`src/rtl/acc_req_issuer.sv`:
```
// acc_req_issuer: initiator side of the FPR accumulator request channel.
// Keeps one circular FIFO per accumulator and presents each FIFO head as a
// valid/ready request toward the register file. A push and a pop on the same
// channel in the same cycle leave the count unchanged and keep FIFO order.
// Optional build macro: ACC_REQ_BYPASS_EN adds a zero-latency path from the
// issue stage straight to req_data when the target queue is empty and the
// register file is ready. In that case the buffer is not written.
module acc_req_issuer #(
  parameter int unsigned N_ACC = 3,
  parameter int unsigned DEPTH = 4
) (
  input  logic                                       clk,
  input  logic                                       reset,
  input  logic                                       in_valid,
  output logic                                       in_ready,
  input  logic [$clog2(N_ACC)-1:0]                   in_acc,
  input  logic [31:0]                                in_data,
  output logic [N_ACC-1:0]                           req_valid,
  input  logic [N_ACC-1:0]                           req_ready,
  output logic [N_ACC-1:0][31:0]                     req_data,
  output logic                                       drained,
  output logic [N_ACC-1:0][$clog2(DEPTH):0]          occupancy
);

  localparam int unsigned AW = $clog2(N_ACC);
  localparam int unsigned PW = $clog2(DEPTH);
  localparam int unsigned CW = PW + 1;

  logic [31:0]   mem_q   [N_ACC][DEPTH];
  logic [PW-1:0] rptr_q  [N_ACC];
  logic [PW-1:0] wptr_q  [N_ACC];
  logic [CW-1:0] count_q [N_ACC];

  logic [N_ACC-1:0] sel;
  logic [N_ACC-1:0] push;
  logic [N_ACC-1:0] pop;
  logic [N_ACC-1:0] bypass;

  // Decode the target channel, then derive ready, push, pop and bypass per channel.
  always_comb begin
    in_ready = 1'b1;
    sel      = '0;
    push     = '0;
    pop      = '0;
    bypass   = '0;
    for (int unsigned i = 0; i < N_ACC; i++) begin
      sel[i] = (in_acc == AW'(i));
      if (sel[i]) begin
        in_ready = (count_q[i] != CW'(DEPTH));
      end
`ifdef ACC_REQ_BYPASS_EN
      bypass[i] = (count_q[i] == '0) && in_valid && sel[i] && req_ready[i];
`endif
      push[i] = in_valid && sel[i] && (count_q[i] != CW'(DEPTH)) && !bypass[i];
      pop[i]  = (count_q[i] != '0) && req_ready[i];
    end
  end

  // Present queue heads, or the incoming op while it bypasses an empty queue.
  always_comb begin
    drained   = 1'b1;
    req_valid = '0;
    req_data  = '0;
    occupancy = '0;
    for (int unsigned i = 0; i < N_ACC; i++) begin
      req_valid[i] = (count_q[i] != '0) || bypass[i];
      req_data[i]  = bypass[i] ? in_data : mem_q[i][rptr_q[i]];
      occupancy[i] = count_q[i];
      if (count_q[i] != '0) begin
        drained = 1'b0;
      end
    end
  end

  // Write accepted addends into the buffers. Contents survive reset.
  always_ff @(posedge clk) begin
    for (int unsigned i = 0; i < N_ACC; i++) begin
      if (push[i]) begin
        mem_q[i][wptr_q[i]] <= in_data;
      end
    end
  end

  // Advance pointers and counts. Reset empties every queue.
  always_ff @(posedge clk) begin
    for (int unsigned i = 0; i < N_ACC; i++) begin
      if (reset) begin
        rptr_q[i]  <= '0;
        wptr_q[i]  <= '0;
        count_q[i] <= '0;
      end else begin
        if (push[i]) begin
          wptr_q[i] <= wptr_q[i] + PW'(1);
        end
        if (pop[i]) begin
          rptr_q[i] <= rptr_q[i] + PW'(1);
        end
        count_q[i] <= count_q[i] + CW'(push[i]) - CW'(pop[i]);
      end
    end
  end

endmodule
```
`config.mk`:
```
export PLATFORM = asap7
export DESIGN_NAME = acc_req_issuer
export DESIGN_NICKNAME = d
export VERILOG_FILES = /design/src/rtl/acc_req_issuer.sv
export SDC_FILE = /design/constraint.sdc
export NUM_CORES = 1
export LEC_CHECK = 0
export BUFFER_PORTS_ARGS = -buffer_cell BUFx4_ASAP7_75t_R
export CORE_AREA = 1 1 24 24.2
export CORNER = WC
export CTS_CLUSTER_SIZE = 8
export DETAILED_ROUTE_END_ITERATION = 8
export DIE_AREA = 0 0 25 25.2
export HOLD_SLACK_MARGIN = 6.0
export PLACE_DENSITY = 0.76
export REMOVE_ABC_BUFFERS = 1
export SYNTH_ARGS = -nofsm -noshare
export SYNTH_HDL_FRONTEND = slang
export SYNTH_SLANG_ARGS = --single-unit
```
`constraint.sdc`:
```
# times in ps, capacitances in fF
create_clock -name clk -period 1130 [get_ports clk]
set_input_delay 56.5 -clock clk [delete_from_list [all_inputs] [get_ports clk]]
set_output_delay 56.5 -clock clk [all_outputs]
set_load 3 [all_outputs]
```
# Word level (Yosys, flattened, before mapping)

Memory sizes are Yosys's and may differ from the RTL's.
Index checks and enable logic that the tools add are counted.

$add $sub $neg: 12
$lt $le $gt $ge: 9
Eq/ne operators: 5
Muxes and demuxes: 60
Bitwise logic cells: 15
Reductions and logical operators: 18

Operators by type and width:

| kind                | number |
|---|---|
| $mux 128            | 7 |
| $mux 32             | 9 |
| $reduce_or 128->1   | 2 |
| $bmux 32 s2         | 3 |
| $demux 32 s2        | 3 |
| $mux 1              | 27 |
| $ge 3x3->1 const B  | 6 |
| $not 2->3           | 6 |
| $mux 2              | 8 |
| $add 2x1->2 const B | 6 |
| $logic_and 1x1->1   | 12 |
| $add 3x1->3         | 3 |
| $lt 3x1->1 const B  | 3 |
| $mux 3              | 3 |
| $ne 3x3->1 const B  | 3 |
| $or 1x1->1          | 9 |
| $reduce_bool 3->1   | 3 |
| $sub 3x1->3         | 3 |
| $eq 2x1->1 const B  | 1 |
| $eq 2x2->1 const B  | 1 |
| $logic_not 2->1     | 1 |

Register bits: 0
Memory bits (writable): 405
Input bits: 40
Word-level logic and storage cells: 123
Memories: 4

Memory list:

| memory  | depth | bits a word | rd ports | clocked after memory_dff | write ports | line | source |
|---|---|---|---|---|---|---|---|
| mem_q   | 3     | 128         | 3        | 0                        | 1           | 29   | `logic [31:0] mem_q [N_ACC][DEPTH];` |
| count_q | 3     | 3           | 3        | 0                        | 3           | 32   | `logic [CW-1:0] count_q [N_ACC];` |
| rptr_q  | 3     | 2           | 3        | 0                        | 3           | 30   | `logic [PW-1:0] rptr_q [N_ACC];` |
| wptr_q  | 3     | 2           | 3        | 0                        | 3           | 31   | `logic [PW-1:0] wptr_q [N_ACC];` |

# Longest topological paths before layout

Gate-level depths: netlist (run 1).
An unclocked memory read counts as a cell.

Depth after elaboration: 10
Gate-level depth with buffers: 10
Gate-level depth less buffers: 8

# Least setup slack after synthesis (run 1)

No wires, ideal clock.

Path type: reg-to-reg
Start point: mem count_q[1][1] (netlist name)
End point: mem count_q[1][2] (netlist name)
Library setup time: 28.1 ps
Arrival time: 514.3 ps
Required time: 1101.9 ps
Setup slack: 587.6 ps
Stages on the path, launching flop included: 10
Clock period less this slack: 542.4 ps
Path through: DFFHQNx1 -> AND2x2 -> AOI211x1 -> BUFx3 -> BUFx2 -> AND2x2 -> FAx1 -> XNOR2x2 -> XNOR2x2 -> AND2x2

RTL lines:

| element            | line |
|---|---|
| start: declaration | 32 |

==> results of run 1 <==
final cells by class:
type,instances,area share (%)
flip-flops and latches,405,37.25
clock inverters,1,0.1194
well taps,170,1.561
repair buffers,251,7.269
clock buffers,93,6.474
inverters,345,4.794
multi-input cells,1357,42.53
worst reg2reg max path, stage delays in order, from the launching register on:
cell	delay [ps]
DFFHQNx1	117
AND2x2	57
AO211x2	119
OR3x1	135
BUFx2	105
AO21x1	52
synth_stat cells:
cell type,number
DFFHQNx1,405
INVx1,339
AO21x1,329
OA21x2,233
BUFx2,219
OR4x1,195
NAND2x1,137
AND4x1,130
OA211x2,97
AOI21x1,72
NOR2x1,71
AO21x2,29
BUFx3,23
AND2x2,22
XNOR2x2,10
AND3x1,9
BUFx6f,8
INVx2,5
OR3x1,4
FAx1,3
NAND3x1,3
NOR3x1,3
NOR3x2,3
NAND3x2,2
OAI21x1,2
AO211x2,1
AOI211x1,1
BUFx4f,1
INVx3,1
OR3x2,1
stage by stage:
stage | utilization, % | setup TNS, ps
after floorplan | - | -28424
after global placement | 55.38 | 0
after detailed placement | 55.38 | 0
after CTS | 60.22 | 0
after global routing | 60.29 | 0
final | 60.29 | 0
flip-flops by register name (all words and copies together), names as in the netlist:
signal   cells
mem_q      384
count_q      9
rptr_q       6
wptr_q       6
worst min-delay path by stage:
| stage | start | cells after the start | endpoint | slack, ps |
|---|---|---|---|---|
| 2_1_floorplan | reset | 1 | count_q[0][0]$_SDFF_PP0_ | 48 |
| 3_3_place_gp | mem_q[0][381]$_DFFE_PP_ | 2 | mem_q[0][381]$_DFFE_PP_ | 96 |
| 3_5_place_dp | mem_q[0][381]$_DFFE_PP_ | 2 | mem_q[0][381]$_DFFE_PP_ | 96 |
| 4_1_cts | in_data[16] | 3 | mem_q[0][176]$_DFFE_PP_ | 6 |
| 5_1_grt | in_data[31] | 3 | mem_q[0][255]$_DFFE_PP_ | 6 |
| 6_report | in_data[13] | 3 | mem_q[0][237]$_DFFE_PP_ | 12 |
per-layer routing:
metal  vias up  wire (um)  GRT usage, %
M7           -          0             0
M6           0          0             0
M5           0        152         2.046
M4         175       1009         3.866
M3        1683       3425         26.34
M2       11757       2526         32.42
M1        8155          -             -
power breakdown:
group / leakage, nW / internal, mW / switching [mW]
registers: 1160 / 0.480 / 0.0619
logic: 2450 / 0.285 / 0.264
clock network: 432 / 0.290 / 0.147
total: 4040 / 1.06 / 0.473
timing repair:
action,CTS,global route
resized for setup,0,0
hold buffers,62,5
endpoints found under the hold margin,199,5
logic make-up (layout without fill, tap and decap cells):
group,after synthesis,in the layout,synth area share (%)
adder cells (fa/ha/maj),3,3,0.2129
buffers and inverters,596,690,11.98
flip-flops,405,405,41.06
AND/OR/NAND/NOR,580,580,19.80
AO/OA/AOI/OAI,764,764,26.38
XOR/XNOR,10,10,0.5577
==> flow_summary.yaml, run 1 <==
run_status:
  status: "completed"
floorplanning:
  dieHeight_um: 25.20
  dieArea_um2: 630.0
  floorplan.rows: 85
  start_util_pct: 54.60
  core_um2: 526.7
  fp.dieW_um: 25
  top_level_ports: 150
critical_path:
  crit_arrival_ps: 730
  rr_endpoint: "mem_q[0][197]$_DFFE_PP_"
  crit_start: "rptr_q[1][0]$_SDFFCE_PN0P_"
  path_delay_family: "flip-flops"
  required_ps: 1074
  crit_fanout: 76
  cp-endpoint: "req_data[50]"
  path_class: "reg -> out"
  worstPathCellList: "BUFx5 -> NAND2x1 -> OA211x2 -> AO21x1 -> BUFx4"
  rr_worst_depth: 5
  slowest_stage: "DFFHQNx3"
  crit_buf_inv: 2
  path_depth: 5
  endpoint_kind: "output port"
  timing.rr.start: "count_q[1][1]$_SDFF_PP0_"
  critPathLaunchType: "flip-flop"
  cpPeakStageDelay_ps: 199
  r2r_slack_ps: 514
sta:
  period_minus_slack_ps: 786.4
  slew_headroom_pct: 15.40
  fin_crit_sh_pct: 69.59
  postLayoutSetupSlackWorst_ps: 343.6
  slew_viol_final: 0
  finalHoldViolCount: 0
  fmax_mhz: 1272
  skew_ps: 15.77
  rsz0062_at_grt: "false"
  tightest_slew_ps: 270.7
  whs_ps: 11.94
  finalSetupViolCount: 0
drt:
  dr.pass1.iters: 5
  vias_per_cell: 8.303
  ant_nets: 0
  drtIter0Drc: 534
  drc_errors: 0
  wl_per_cell_um: 2.713
  drt_wl_total_mm: 7.113
  vias: 21770
pwr:
  total_power_mw: 1.532
  p_leak_nw: 4042
  p_per_area_nw_per_um2: 4825
  vdd_ir_drop_max_mv: 1.506
cts:
  cts.reportedPaths.clkPinSlew_ps: 16
  numCtsBuffers: 56
  clk_latency_ps: 146
  htree_num_levels: 2
  clockBufferDepth: 3
  post-cts-setup-buffer-count: 0
  cts_tree: "done"
  clkSinkCount: 405
  cts_root_buffer: "BUFx8"
synthesis:
  yosys.area.top_type: "DFFHQNx1"
  yosysTopAreaCellShare_pct: 41.06
  netlist_instances: 2358
  yosysWarnings: 2
  postSynthRegisterBits: 405
  synthDistinctLibCells: 30
  synth_area_um2: 287.6
  ys_top_cells_by_area: "DFFHQNx1 (41%), AO21x1 (10%), OA21x2 (8.3%)"
  synth_seq_area_share_pct: 41.06
  avgSynthCellArea_um2: 0.1220
global_routing:
  grt_pass1_wl_mm: 10.66
  grt_pass1_vias: 19323
  groute.usage.overall_pct: 13.25
  grt_overflow: 0
  grt_start_max_net_pins: 82
cells_and_area:
  multi_input_area_um2: 135.0
  drive_gt1_share_pct: 31.00
  final_cell_mix: "DFFHQNx1 (396), INVx1 (337), AO21x1 (329)"
  fill_cells: 2658
  postLayoutCellArea_um2: 317.5
  register_area_um2: 118.3
  instances_no_fill: 2622
  final_nets: 2459
  area_growth_pct: 10.41
  layout_commonest_cell: "DFFHQNx1"
  antenna_cells: 0
job:
  cap_violations: 0
placement:
  hpwl_mm: 4.070
  dp.cells: 2461
  place_congestion: 0.5606
  dpl_cell_area_um2: 291.7
  preCtsSetupSlack_ps: 519.5
  numPortBuffers: 149
worst_hold_path:
  worstHoldPathType: "in -> reg"
Power figures use the tool's default switching activity.
==> inputs of run 2 (changes only) <==
Clock period 1130 ps to 800 ps, I/O delays scaled along.
==> run 2 against run 1 <==
Register-to-register slack got worse by 300 ps. Global-route usage increased by 0.52 points. Non-clock buffer count increased by 35. Combinational power increased by 42%. Cell area increased by 0.62%. Routed wire length increased by 3.8%. Via count increased by 2.0%. Hold slack got worse by 3.6 ps. Flip-flop and latch count unchanged. Final cell count increased by 0.92%.
==> flow_summary.yaml, run 2 (synthesis gave the netlist of run 1 again) <==
run_status:
  status: "completed"
critical_path:
  path_class: "reg -> out"
  cpPeakStageDelay_ps: 189
  crit_fanout: 50
  endpoint_kind: "output port"
  critPathLaunchType: "flip-flop"
  worstPathCellList: "BUFx3 -> NAND2x1 -> OA211x2 -> AO21x1 -> BUFx4"
  slowest_stage: "DFFHQNx3"
  crit_arrival_ps: 661
  required_ps: 760
floorplanning:
  floorplan.rows: 85
  start_util_pct: 54.60
  top_level_ports: 150
  fp.dieW_um: 25
  dieHeight_um: 25.20
  core_um2: 526.7
  dieArea_um2: 630.0
drt:
  wl_m2_mm: 2.509
  drc_errors: 0
  dr.pass1.iters: 4
  vias: 22204
  vias_per_cell: 8.392
  ant_nets: 0
  drtIter0Drc: 496
  wl_m3_mm: 3.623
  wl_per_cell_um: 2.790
  dr_wl_m4_mm: 1.059
  drt_wl_total_mm: 7.383
cts:
  cts.reportedPaths.clkPinSlew_ps: 16
  clockBufferDepth: 3
  cts_tree: "done"
  clk_latency_ps: 150
  htree_num_levels: 2
  cts_root_buffer: "BUFx8"
  clkSinkCount: 405
  numCtsBuffers: 56
sta:
  skew_ps: 17.82
  postLayoutSetupSlackWorst_ps: 99.43
  fin_crit_sh_pct: 87.57
  finalSetupViolCount: 0
  period_minus_slack_ps: 700.6
  slew_headroom_pct: 16.29
  slew_viol_final: 0
  finalHoldViolCount: 0
  fmax_mhz: 1427
  tightest_slew_ps: 267.9
  rsz0062_at_grt: "false"
cells_and_area:
  largest_reg_flops: 384
  antenna_cells: 0
  final_cell_mix: "DFFHQNx1 (396), INVx1 (337), AO21x1 (329)"
  multi_input_area_um2: 135.0
  register_area_um2: 118.3
  layout_commonest_cell: "DFFHQNx1"
  fill_cells: 2591
  area_growth_pct: 11.09
  final_nets: 2494
  drive_gt1_share_pct: 31.66
  instances_no_fill: 2646
job:
  cap_violations: 0
global_routing:
  groute.usage.overall_pct: 13.77
  grt_pass1_wl_mm: 10.99
  grt_overflow: 0
  grt_start_max_net_pins: 103
  grt_pass1_vias: 19864
placement:
  numPortBuffers: 149
  hpwl_mm: 4.113
  dp.cells: 2466
  place_congestion: 0.5616
  preCtsSetupSlack_ps: 230.8
worst_hold_path:
  worstHoldPathType: "in -> reg"
pwr:
  p_per_area_nw_per_um2: 6750
  p_leak_nw: 4070
  vdd_ir_drop_max_mv: 2.463
## run 2: cell type report
cell class / instances / area share, %
clock buffers: 81 / 6.083
flip-flops and latches: 405 / 37.02
repair buffers: 286 / 8.036
multi-input cells: 1357 / 42.27
inverters: 345 / 4.764
well taps: 170 / 1.552
clock inverters: 2 / 0.2738
## run 2: routing by layer
metal  vias up  part of all wire [%]  track usage, %
M5           0                   2.6           2.656
M3        1790                    49           28.45
M1        8215                     -               -
M4         204                    14           3.854
M7           -                     0               0
M2       11995                    34           32.03
M6           0                     0               0
## run 2: power breakdown
part / internal, mW / switching, mW / total, mW
logic: 0.404 / 0.378 / 0.784
clock network: 0.398 / 0.210 / 0.608
registers: 0.678 / 0.0856 / 0.764
## run 2: path summary, 6_finish.rpt
path / from / to / slack (ps) / cells past startpoint
hold reg to reg: mem_q[0][219]$_DFFE_PP_ / mem_q[0][219]$_DFFE_PP_ / 97 / 2
setup reg to reg: count_q[1][1]$_SDFF_PP0_ / mem_q[0][245]$_DFFE_PP_ / 218 / 5
hold / removal: in_data[10] / mem_q[0][202]$_DFFE_PP_ / 8 / 4
setup / recovery: rptr_q[2][0]$_SDFFCE_PN0P_ / req_data[73] / 99 / 5
## run 2: what timing repair did
item	4_1_cts	5_1_grt
endpoints found under the setup margin	0	0
hold buffers	97	0
setup buffers	0	0
endpoints found under the hold margin	394	0
gates resized for setup	0	0
## run 2: worst max-delay path: cells and delay by family, from the launching register on
family	cells	cell delay (ps)
flops	1	189
compound gates	2	97
buf+inv	2	163
simple gates	1	24
## run 2: metrics by stage
step           cell area, um2  hold slack (ps)  TNS [ps]  utilization, %  total power [mW]
6_report                319.5            8.311         0           60.66             2.157
5_1_grt                 319.5            6.107         0           60.66             2.215
4_1_cts                 319.5            6.529         0           60.66             2.157
3_5_place_dp            292.1            86.85         0           55.46             1.549
3_3_place_gp            292.1            87.90         0           55.46             1.541
2_1_floorplan           268.3            31.32   -135342               -             1.379
==> inputs of run 3 (changes only) <==
Settings changed: BUFFER_PORTS_ARGS -buffer_cell BUFx4_ASAP7_75t_R to -buffer_cell BUFx3_ASAP7_75t_R.
==> run 3 against run 2 <==
Setup slack better by 23 ps. Final cell count is 0.34% higher. Register-to-register slack worse by 39 ps. Clock power hardly changed. Die area stayed put. Cell area is 0.47% lower. Count of clock-buffer cells in the layout is 1 higher. Hold slack better by 3.6 ps. Via count is 2.0% higher. Fmax is 3.4% higher. Sequential power hardly changed. Clock skew is 1.2 ps higher. Critical endpoint is now in_ready.
==> flow_summary.yaml, run 3 (synthesis gave the netlist of run 1 again) <==
cts:
  post_cts_resized: 0
  cts_hold_buffers: 100
  cts_tree: "done"
  clkSinkCount: 405
  clockBufferDepth: 3
  htree_num_levels: 2
  numCtsBuffers: 56
  cts_root_buffer: "BUFx8"
  post-cts-setup-buffer-count: 0
  cts.reportedPaths.clkPinSlew_ps: 17
  clk_latency_ps: 151
critical_path:
  crit_fanout: 38
  crit_arrival_ps: 638
  path_class: "reg -> out"
  critPathLaunchType: "flip-flop"
  endpoint_kind: "output port"
  required_ps: 760
pwr:
  p_per_area_nw_per_um2: 6740
  vdd_ir_drop_max_mv: 2.141
  p_leak_nw: 4033
  total_power_mw: 2.143
sta:
  fin_crit_sh_pct: 84.70
  period_minus_slack_ps: 677.6
  tightest_slew_ps: 278.6
  slew_headroom_pct: 12.94
  skew_ps: 18.98
  slew_viol_final: 0
  whs_ps: 11.91
  finalSetupViolCount: 0
  fmax_mhz: 1476
  final.setup.tns_ps: 0
  rsz0062_at_grt: "false"
  finalHoldViolCount: 0
global_routing:
  grt_pass1_vias: 20055
  grt_pass1_wl_mm: 11.13
  groute.usage.overall_pct: 13.98
  grt_start_max_net_pins: 83
  grt_overflow: 0
cells_and_area:
  layout_commonest_cell: "DFFHQNx1"
  drive_gt1_share_pct: 31.91
  fill_cells: 2597
  antenna_cells: 0
  final_cell_mix: "DFFHQNx1 (396), INVx1 (337), AO21x1 (329)"
  area_growth_pct: 10.57
  largest_reg_flops: 384
  final_nets: 2502
  finish.utilization_pct: 60.37
  postLayoutCellArea_um2: 318.0
floorplanning:
  fp.dieW_um: 25
  core_um2: 526.7
  floorplan.rows: 85
  dieArea_um2: 630.0
  start_util_pct: 54.60
  dieHeight_um: 25.20
  top_level_ports: 150
drt:
  ant_nets: 0
  wl_per_cell_um: 2.846
  drc_errors: 0
  drt_wl_total_mm: 7.557
  vias: 22647
  drtIter0Drc: 543
  dr.pass1.iters: 4
  vias_per_cell: 8.530
placement:
  place_congestion: 0.5719
  hpwl_mm: 4.131
  numPortBuffers: 149
  dpl_cell_area_um2: 290.2
run_status:
  status: "completed"
job:
  cap_violations: 0
worst_hold_path:
  worstHoldPathType: "in -> reg"
==> run 3: cell types whose count changed in the layout (fill, tap and decap cells not counted), sizes merged <==
cell / previous run / this run
BUF: 367 / 376
==> run 3: cell type report <==
type | instances | area [um2] | area share (%)
multi-input combinational | 1357 | 135.0 | 42.47
sequential | 405 | 118.3 | 37.20
timing repair buffer | 294 | 24.09 | 7.575
clock buffer | 82 | 19.51 | 6.135
inverter | 345 | 15.22 | 4.787
tap | 170 | 4.957 | 1.559
clock inverter | 2 | 0.8748 | 0.2751
==> run 3: worst paths after layout <==
path	startpoint	to	slack (ps)	cells after the start
worst max-delay path	count_q[2][1]$_SDFF_PP0_	in_ready	122	6
worst min-delay path	in_data[25]	mem_q[0][25]$_DFFE_PP_	12	4
worst max register to register	count_q[1][1]$_SDFF_PP0_	mem_q[0][176]$_DFFE_PP_	179	5
worst min register to register	mem_q[0][371]$_DFFE_PP_	mem_q[0][371]$_DFFE_PP_	97	2
==> run 3: where the power goes <==
| part | switching (mW) | total (mW) | internal [mW] |
|---|---|---|---|
| clock | 0.212 | 0.611 | 0.398 |
| sequential | 0.0844 | 0.763 | 0.678 |
| combinational | 0.384 | 0.769 | 0.383 |
==> run 3: routing by layer <==
metal	vias to the layer above	routed length (um)	GRT usage, %	part of all wire (%)
M5	0	192	2.631	2.5
M7	-	0	0	0
M6	0	0	0	0
M1	8232	-	-	-
M4	200	1122	3.754	15
M3	1930	3682	28.69	49
M2	12285	2560	33.00	34
==> run 3: through the flow <==
stage                     instances  worst slack [ps]
final                          2655             122.4
after global routing           2655             101.1
after CTS                      2653             120.4
after detailed placement       2469             211.9
after global placement         2469             219.6
after floorplan                2107            -603.8
==> run 3: worst max-delay path: stages (launching register included) <==
cell and delay [ps]:
DFFHQNx1 119, INVx2 25, OR3x1 91, BUFx2 139, OAI21x1 39, AOI21x1 32, BUFx3 40
